## src/rtl/idct_pkg.sv

```systemverilog
`default_nettype none
// ------------------------------------------------------------------
// idct_pkg : shared widths, cosine table and output rounding for idct_1d
// Rev 1.0
// ------------------------------------------------------------------
package idct_pkg;

  localparam int W_IN_DEF       = 15;
  localparam int W_OUT_DEF      = 12;
  localparam int CONST_PREC_DEF = 14;
  localparam int GUARD_DEF      = 3;

  typedef logic [2:0] slot_t;

  // Upper half of a block computes odd-index (O) terms, lower half even-index (E) terms.
  typedef enum logic {
    PH_EVEN = 1'b0,
    PH_ODD  = 1'b1
  } phase_e;

  // c(k,n) * 2^13 for n = 0..3; row 0 holds 0.5 so S0/2 rides the multiplier path.
  localparam int COS_Q [8][4] = '{
    '{ 4096,  4096,  4096,  4096},
    '{ 8035,  6811,  4551,  1598},
    '{ 7568,  3135, -3135, -7568},
    '{ 6811, -1598, -8035, -4551},
    '{ 5793, -5793, -5793,  5793},
    '{ 4551, -8035,  1598,  6811},
    '{ 3135, -7568,  7568, -3135},
    '{ 1598, -4551,  6811, -8035}
  };

  // Drop 'shift' fraction bits with round-half-up, then clamp to a w_out-bit signed range.
  function automatic logic signed [31:0] round_sat(
    input logic signed [31:0] value,
    input int                 shift,
    input int                 w_out
  );
    logic signed [31:0] r;
    logic signed [31:0] hi;
    logic signed [31:0] lo;
    r  = (value + (32'sd1 <<< (shift - 1))) >>> shift;
    hi = (32'sd1 <<< (w_out - 1)) - 32'sd1;
    lo = -(32'sd1 <<< (w_out - 1));
    if (r > hi) begin
      return hi;
    end
    if (r < lo) begin
      return lo;
    end
    return r;
  endfunction

endpackage
`default_nettype wire

```

## src/rtl/idct_pingpong8.sv

```systemverilog
`default_nettype none
// ------------------------------------------------------------------
// idct_pingpong8 : 8-slot collect bank plus held bank, swapped at slot 7
// Rev 1.0
// ------------------------------------------------------------------
module idct_pingpong8
  import idct_pkg::*;
#(
  parameter int WIDTH = 8
) (
  input  logic                   clk,
  input  logic                   rst_n,
  input  logic                   ena,
  input  slot_t                  slot,
  input  logic [WIDTH-1:0]       wr_data,
  output logic [7:0][WIDTH-1:0]  held
);

  // Slot 7 is never parked: it goes straight into the held bank at the swap.
  logic [6:0][WIDTH-1:0] r_collect;

  always_ff @(posedge clk or negedge rst_n) begin
    if (!rst_n) begin
      r_collect <= '0;
      held      <= '0;
    end else if (ena) begin
      if (slot == 3'd7) begin
        held <= {wr_data, r_collect};
      end else begin
        r_collect[slot] <= wr_data;
      end
    end
  end

endmodule
`default_nettype wire

```

## src/rtl/idct_1d.sv

```systemverilog
`default_nettype none
// ------------------------------------------------------------------
// idct_1d : streaming 8-point 1-D inverse DCT, one sample per enabled cycle
// Rev 1.0
// ------------------------------------------------------------------
module idct_1d
  import idct_pkg::*;
#(
  parameter int W_IN       = W_IN_DEF,
  parameter int W_OUT      = W_OUT_DEF,
  parameter int CONST_PREC = CONST_PREC_DEF,
  parameter int GUARD      = GUARD_DEF
) (
  input  logic                    clk,
  input  logic                    rst_n,
  input  logic                    ena_in,
  input  logic signed [W_IN-1:0]  s_in,
  output logic signed [W_OUT-1:0] x_out,
  output logic                    valid_out
);

  localparam int W_EO    = W_IN + 4 + GUARD;
  localparam int W_SUM   = W_EO + 1;
  localparam int W_PROD  = W_IN + CONST_PREC;
  localparam int P_SHIFT = CONST_PREC - 1 - GUARD;
  localparam int O_SHIFT = GUARD + 2;
  localparam logic signed [W_PROD-1:0] C_PROD_HALF = W_PROD'(1) << (P_SHIFT - 1);

  slot_t  r_state;
  phase_e w_phase;

  always_ff @(posedge clk or negedge rst_n) begin
    if (!rst_n) begin
      r_state <= '0;
    end else if (ena_in) begin
      r_state <= r_state + 3'd1;
    end
  end

  assign w_phase = phase_e'(r_state[2]);

  // Capture: top bit tags a slot as carrying a real coefficient.
  logic [7:0][W_IN:0] w_in_held;

  idct_pingpong8 #(
    .WIDTH (W_IN + 1)
  ) u_in_buf (
    .clk     (clk),
    .rst_n   (rst_n),
    .ena     (ena_in),
    .slot    (r_state),
    .wr_data ({1'b1, s_in}),
    .held    (w_in_held)
  );

  // Compute: lane t multiplies S[2t+phase] by c(2t+phase, state mod 4).
  logic signed [W_EO-1:0] w_term [4];
  logic signed [W_EO-1:0] w_dot;

  for (genvar t = 0; t < 4; t++) begin : g_mult
    logic [2:0]                   w_k;
    logic signed [W_IN-1:0]       w_op;
    logic signed [CONST_PREC-1:0] w_coef;
    logic signed [W_PROD-1:0]     w_prod;

    assign w_k      = {2'(t), w_phase};
    assign w_op     = w_in_held[w_k][W_IN-1:0];
    assign w_coef   = CONST_PREC'(COS_Q[w_k][r_state[1:0]]);
    assign w_prod   = w_op * w_coef;
    assign w_term[t] = W_EO'((w_prod + C_PROD_HALF) >>> P_SHIFT);
  end

  assign w_dot = w_term[0] + w_term[1] + w_term[2] + w_term[3];

  logic [7:0][W_EO-1:0] w_eo_held;
  logic [7:0][0:0]      w_sel_held;

  idct_pingpong8 #(
    .WIDTH (W_EO)
  ) u_eo_buf (
    .clk     (clk),
    .rst_n   (rst_n),
    .ena     (ena_in),
    .slot    (r_state),
    .wr_data (w_dot),
    .held    (w_eo_held)
  );

  // Carries the data tag alongside E/O so valid_out tracks the block being emitted.
  idct_pingpong8 #(
    .WIDTH (1)
  ) u_sel_buf (
    .clk     (clk),
    .rst_n   (rst_n),
    .ena     (ena_in),
    .slot    (r_state),
    .wr_data (w_in_held[r_state][W_IN]),
    .held    (w_sel_held)
  );

  // Output butterfly: n<4 -> E[n]+O[n], n>=4 -> E[7-n]-O[7-n]; 7-n is ~n in two bits.
  logic [1:0]              w_pair;
  logic signed [W_EO-1:0]  w_e;
  logic signed [W_EO-1:0]  w_o;
  logic signed [W_SUM-1:0] w_sum;

  assign w_pair = (w_phase == PH_ODD) ? ~r_state[1:0] : r_state[1:0];
  assign w_e    = w_eo_held[{1'b0, w_pair}];
  assign w_o    = w_eo_held[{1'b1, w_pair}];
  assign w_sum  = (w_phase == PH_ODD) ? (W_SUM'(w_e) - W_SUM'(w_o))
                                      : (W_SUM'(w_e) + W_SUM'(w_o));

  assign x_out     = W_OUT'(round_sat(32'(w_sum), O_SHIFT, W_OUT));
  assign valid_out = w_sel_held[r_state][0];

endmodule
`default_nettype wire

```

## config.mk

```make
export PLATFORM = asap7
export DESIGN_NAME = idct_1d
export DESIGN_NICKNAME = d
export VERILOG_FILES = /design/src/rtl/idct_pkg.sv /design/src/rtl/idct_pingpong8.sv /design/src/rtl/idct_1d.sv
export SDC_FILE = /design/constraint.sdc
export NUM_CORES = 2
export LEC_CHECK = 0
export BUFFER_PORTS_ARGS = -buffer_cell BUFx4_ASAP7_75t_R
export CAP_MARGIN = 20
export CORE_MARGIN = 1.5
export CORE_UTILIZATION = 60
export CORNER = WC
export CTS_CLUSTER_DIAMETER = 20
export DETAILED_ROUTE_END_ITERATION = 8
export PLACE_DENSITY = 0.78
export RECOVER_POWER = 100
export SYNTH_ARGS = -nofsm -noshare
export SYNTH_HDL_FRONTEND = slang
export SYNTH_HIERARCHICAL = 1
export SYNTH_MINIMUM_KEEP_SIZE = 0
export SYNTH_SLANG_ARGS = --single-unit
```

## constraint.sdc

```tcl
# times in ps, capacitances in fF
create_clock -name clk -period 5720 [get_ports clk]
set_clock_uncertainty 15 [all_clocks]
set_input_delay 572 -clock clk [delete_from_list [all_inputs] [get_ports clk]]
set_output_delay 572 -clock clk [all_outputs]
set_load 2 [all_outputs]
```

# ---- After elaboration in Yosys (flattened, before gate mapping)
# Memories as Yosys holds them, arrays and structs flattened.
# Cells that the tools add are included.
dict set report classes {
  addsub 11
  multipliers 4
  div_mod_pow 0
  magnitude_cmp 15
  n_eq_ne 1
  shifts 0
  n_mux 54
  bitwise_logic 7
  n_reduce_logical 3
}
# operator n
set op_table {}
lappend op_table {{$mux W128} 8}
lappend op_table {{$bmux W32 S2} 4}
lappend op_table {{$bwmux W154} 1}
lappend op_table {{$mux W15} 8}
lappend op_table {{$add A29 B11 Y29 const B} 4}
lappend op_table {{$mul A15 B14 Y29} 4}
lappend op_table {{$bwmux W112} 1}
lappend op_table {{$mux W14} 8}
lappend op_table {{$bmux W22 S2} 2}
lappend op_table {{$demux W22 S3} 1}
lappend op_table {{$mux W22} 3}
lappend op_table {{$bmux W16 S3} 1}
lappend op_table {{$demux W16 S3} 1}
lappend op_table {{$mux W12} 4}
lappend op_table {{$mux W16} 2}
lappend op_table {{$add A23 B6 Y24 const B} 1}
lappend op_table {{$add A22 B22 Y23} 1}
lappend op_table {{$mux W23} 1}
lappend op_table {{$sub A22 B22 Y23} 1}
lappend op_table {{$add A21 B19 Y22} 1}
lappend op_table {{$add A20 B19 Y21} 1}
lappend op_table {{$add A19 B19 Y20} 1}
lappend op_table {{$gt A19 B12 Y1 const B} 1}
lappend op_table {{$lt A19 B12 Y1 const B} 1}
lappend op_table {{21 further kinds} 34}
dict set report word_totals {
  ff_bits 588
  latchBits 0
  mem_bits_rw 0
  rom_bits 4096
  n_memories 4
}
# name depth word_bits rd rd_clocked_by_memory_dff wr line_no
set memory_table {}
lappend memory_table {{(name not given)} 8 128 1 0 0 idct_1d.sv:68} ;# assign w_coef = CONST_PREC'(COS_Q[w_k][r_state[1:0]]);
lappend memory_table {{(name not given)} 8 128 1 0 0 idct_1d.sv:68}
lappend memory_table {{(name not given)} 8 128 1 0 0 idct_1d.sv:68}
lappend memory_table {{(name not given)} 8 128 1 0 0 idct_1d.sv:68}

# ---- Longest topological paths before layout
dict set report depth {
  depth_word 13
  ltp_mapped 61
}

# ---- By module
# Netlist, hierarchy kept.
# module instances cells_each area_per_inst_um2 seq_area_each_um2
set modules_own_cells {}
lappend modules_own_cells {idct_1d 1 4938 531.937 1.137}
lappend modules_own_cells {{idct_pingpong8 at u_eo_buf} 1 1443 213.203 125.096}
lappend modules_own_cells {{idct_pingpong8 at u_in_buf} 1 1050 158.120 90.979}
lappend modules_own_cells {{idct_pingpong8 at u_sel_buf} 1 81 11.547 5.686}

# ---- Worst setup path after synthesis
# No wires, ideal clock.
dict set report synth_path {
  kind {register to register}
  startpoint {register r_state[2]}
  endpoint {register u_eo_buf/r_collect[108] in the netlist's numbering}
  setup_time_ps 34.8
  arrival_ps 2923.8
  slack_ps 2746.5
  stages_incl_launch_ff 55
  path_buffers 15
  cell_sequence {DFFASRHQNx1 -> BUFx6f -> BUFx3 -> BUFx3 -> BUFx2 -> BUFx3 -> BUFx2 -> BUFx2 -> BUFx2 -> BUFx2 -> BUFx2 -> BUFx2 -> BUFx2 -> BUFx2 -> BUFx2 -> BUFx2 -> AND3x1 -> FAx1 -> [... 19 more ...] -> FAx1 -> AO22x1 -> OA222x2 -> OA22x2 -> MAJx2 -> MAJx2 -> MAJx2 -> MAJx2 -> MAJx2 -> MAJx2 -> AO221x1 -> OA211x2 -> MAJx2 -> AND3x1 -> AO221x1 -> AOI211x1 -> AND5x1 -> AO21x1}
}
dict set report synth_via {
  elab_chain_len 13
  word_cells_on_any_way 60
  classes_between {add/sub (7); mul (4); order compare (6); eq/ne (1); mux (31); bitwise (5); reduce/logical (2); memory (4)}
}
# item line_no
set synth_lines {}
lappend synth_lines {{start: declaration} idct_1d.sv:29} ;# slot_t r_state;
lappend synth_lines {{start signal: assignment} idct_1d.sv:36} ;# r_state <= r_state + 3'd1;
lappend synth_lines {{$not A1 Y4 (not written as such) / $not A2 Y4 (equally long branches)} idct_1d.sv:68}
lappend synth_lines {{$mem_v2 Z8 W128 / $ge A4 B4 Y1 (equally long branches)} n/a}
lappend synth_lines {{$mux W128 (not written as such) (2 in series)} idct_1d.sv:68}
lappend synth_lines {{$bmux W32 S2} idct_1d.sv:68}
lappend synth_lines {{$mux W14 (not written as such) (2 in series)} idct_1d.sv:68}
lappend synth_lines {{$mul A15 B14 Y29} idct_1d.sv:69} ;# assign w_prod = w_op * w_coef;
lappend synth_lines {{$add A29 B11 Y29} idct_1d.sv:70} ;# assign w_term[t] = W_EO'((w_prod + C_PROD_HALF) >>> P_SHIFT);
lappend synth_lines {{$add A19 B19 Y20} idct_1d.sv:73} ;# assign w_dot = w_term[0] + w_term[1] + w_term[2] + w_term[3];
lappend synth_lines {{$add A20 B19 Y21} idct_1d.sv:73}
lappend synth_lines {{$add A21 B19 Y22 *} idct_1d.sv:73}
lappend synth_lines {{named net w_dot[20]} idct_1d.sv:58} ;# logic signed [W_EO-1:0] w_dot;
lappend synth_lines {{$bwmux W154 *} idct_pingpong8.sv:30} ;# r_collect[slot] <= wr_data;
lappend synth_lines {{end signal: indexed assignment} idct_pingpong8.sv:30}
lappend synth_lines {{end: declaration} idct_pingpong8.sv:20} ;# logic [6:0][WIDTH-1:0] r_collect;
# Mark *: on every way through the listed nets, which the timed path passes. The rest lies on a longest branch. The select of a mux whose other input is x is not followed.
# A chain may end at the register's enable or synchronous reset.

# ---- Worst setup path in the final report
dict set report layout_path {
  startpoint {register r_state[2]}
  endpoint {register u_eo_buf/r_collect[64] in the netlist's numbering}
}
# The elaborated chain is that of the path after synthesis.

==> impl_metrics.py <==
metrics = {
    "outcome": {
        "status": "complete, but fails checks",
        "violations": "slew limit",
    },
    "logic_synthesis": {
        "synth_area_leaders": "DFFASRHQNx1 (24%), FAx1 (14%), INVx1 (7.5%)",
        "async_flop_share": 1.000,
        "yosys.cell_types.count": 53,
        "yosys-top-cells-count": "INVx1 (1564), FAx1 (623), DFFASRHQNx1 (588)",
        "synth_top_area_cell": "DFFASRHQNx1",
        "syn_inst": 7512,
        "syn_area_sq_um": 914.8,
        "synth_seq_cells": 588,
        "ys_warn_count": 35,
        "ys_seq_area_frac": 0.2437,
        "yosysMostFrequentCell": "INVx1",
        "ys.flop_type": "DFFASRHQNx1",
        "synth_top_area_share": 0.2437,
        "avgSynthCellArea_sq_um": 0.1218,
    },
    "global_routing": {
        "grt.total_usage": 0.1446,
        "grt_overflow_total": 0,
        "grt_pass1_wl_microns": 32830,
        "grt_start_max_net_pins": 90,
        "grt_pass1_vias": 59843,
    },
    "place": {
        "portBuffers": 30,
        "dp_hpwl_microns": 15450,
        "place.gp.congestion": 0.6258,
        "dpl.cell_count": 8109,
        "preCtsSetupSlack_ps": 2704,
    },
    "sta": {
        "rsz0062_at_grt": "no",
        "max_slew.worst_pin.slew_ps": 594.3,
        "holdWs_ps": 76.99,
        "fmax_mhz": 292.7,
        "slew_headroom": -0.8571,
        "finalSetupTns_ps": 0,
        "hold_viol_final": 0,
        "maxSlewViolCount": 1512,
        "final-setup-viol-count": 0,
        "timing.final.crit_share": 0.5974,
        "min_period_ps": 3417,
        "setup_ws_ps": 2303,
    },
    "critical_path": {
        "r2r_setup_slack_ps": 2303,
        "reg2reg_from": "r_state[2]",
        "arrival_ps": 3509,
        "cpMostUsedCell": "MAJx2",
        "path_class": "reg -> reg",
        "crit_slowest_cell": "INVx1",
        "required_ps": 5812,
        "r2r_end": "u_eo_buf/r_collect[64]",
        "critPathMaxStageDelay_ps": 220,
        "r2r_cells": 49,
        "cp-end-kind": "register",
        "crit_path_start_kind": "register",
        "path_max_fanout": 54,
    },
    "cts": {
        "hold_buffers": 0,
        "cts_made_buffers": 35,
        "cts_setup_buffers": 0,
        "clkSinkCount": 588,
        "clock_latency_ps": 148,
        "cts_htree_levels": 2,
        "cts_resized": 0,
        "cts_root_buffer": "BUFx8",
        "tritoncts": "built",
        "clockBufferDepth": 3,
        "path_clk_slew_ps": 24,
    },
    "floorplanning": {
        "die_y_microns": 42.05,
        "fp-row-count": 144,
        "fp.dieW_microns": 42.05,
        "initial_core_util": 0.6035,
        "core-area_sq_um": 1516,
        "ios": 31,
        "dieArea_sq_um": 1768,
    },
    "worst_hold_path": {
        "hold_path_depth": 2,
        "hold_path.class": "reg -> reg",
        "hold_start": "u_in_buf/r_collect[62]",
        "hold_end": "u_in_buf/held[62]",
    },
    "detailed_routing": {
        "routedWlPerCell_microns": 2.622,
        "first_pass_iters": 5,
        "route.m4.wl_microns": 3796,
        "antenna_left": 0,
        "route.m3.wl_microns": 10760,
        "first_iter_violations": 2212,
        "num_vias": 65454,
        "drc": 0,
        "wl_m2_microns": 6418,
        "drt-total-wl_microns": 21420,
        "post_drt_via_cell_ratio": 8.010,
    },
    "final_layout": {
        "drive_above_1_share": 0.2729,
        "multi_input_area_sq_um": 577.9,
        "fin_cells": 8172,
        "nNetsFinal": 8426,
        "diodes": 0,
        "regArea_sq_um": 222.9,
        "fillerInstances": 7858,
        "syn_to_final_growth_pct": 2.193,
    },
    "run": {
        "cap_viol_max_count": 0,
    },
}
## placed cells by master, fill, tap and decap left out, types with 194 or more instances in the layout
master,netlist,layout
AND2x2,529,529
AND3x1,278,278
AND4x1,194,194
AO21x1,554,552
DFFASRHQNx1,588,588
FAx1,623,623
INVx1,1564,1559
NAND2x1,584,585
OA21x2,437,437
TIEHIx1,4,596
XNOR2x2,367,367
## state kept, by name, summed over array words and instances (netlist names)
register	count
u_eo_buf/held	176
u_eo_buf/r_collect	154
u_in_buf/held	128
u_in_buf/r_collect	112
u_sel_buf/held	8
u_sel_buf/r_collect	7
r_state	3
## cells by family (layout without fill, tap and decap cells)
group                      count (synthesis)  in the layout  share of synthesized area
buffers and inverters                   2085           1792                     0.1243
and+or+nand+nor                         2071           2071                     0.2058
AOI/OAI and AO/OA                       1448           1448                     0.1705
adders and majority gates                780            780                     0.1615
DFF                                      588            588                     0.2437
xor gates and xnor gates                 536            536                    0.09402
other                                      4            596                  0.0001913
## per-layer routing
| layer | share of wire | up-vias | global-route usage |
|---|---|---|---|
| M2 | 0.30 | 36735 | 0.3413 |
| M7 | 0.0021 | - | 0.002721 |
| M4 | 0.18 | 334 | 0.04485 |
| M5 | 0.018 | 20 | 0.01740 |
| M1 | - | 22374 | - |
| M6 | 0.0012 | 10 | 0.0006297 |
| M3 | 0.50 | 5981 | 0.3006 |
## worst max path at each step
stage	to	slack [ps]	from
final	u_eo_buf/r_collect[64]	2303	r_state[2]
after global routing	u_eo_buf/r_collect[64]	2218	r_state[2]
after CTS	u_eo_buf/r_collect[64]	2681	r_state[2]
after detailed placement	u_eo_buf/r_collect[64]	2704	r_state[2]
after global placement	u_eo_buf/r_collect[64]	2714	r_state[2]
after floorplan	u_eo_buf/r_collect[108]	2746	r_state[2]
## worst max-delay path, delay by kind of cell (launching register included)
kind / cells / cell delay, ps
XOR/XNOR: 3 / 157
buffers and inverters: 9 / 861
adder cells (fa/ha/maj): 16 / 1046
AO/OA/AOI/OAI: 15 / 859
AND/OR/NAND/NOR: 6 / 311
flip-flops: 1 / 85
## cell type report
| cell class | count | area share |
|---|---|---|
| Clock buffer | 45 | 0.01318 |
| Clock inverter | 18 | 0.003119 |
| Timing Repair Buffer | 161 | 0.01435 |
| Multi-Input combinational cell | 4835 | 0.6182 |
| Sequential cell | 588 | 0.2384 |
| Tie cell | 596 | 0.02789 |
| Inverter | 1568 | 0.07361 |
| Tap cell | 361 | 0.01126 |
## stage by stage
stage | cell area [sq um] | utilization
detailed placement | 921.1 | 0.6076
CTS | 936.3 | 0.6177
finish | 934.9 | 0.6167
global placement | 921.1 | 0.6076
floorplan | 940.7 | -
global route | 934.9 | 0.6167
Power is left out: the tool's default activity adds up to more than one toggle a clock period on the data nets, which glitch-free logic cannot reach.
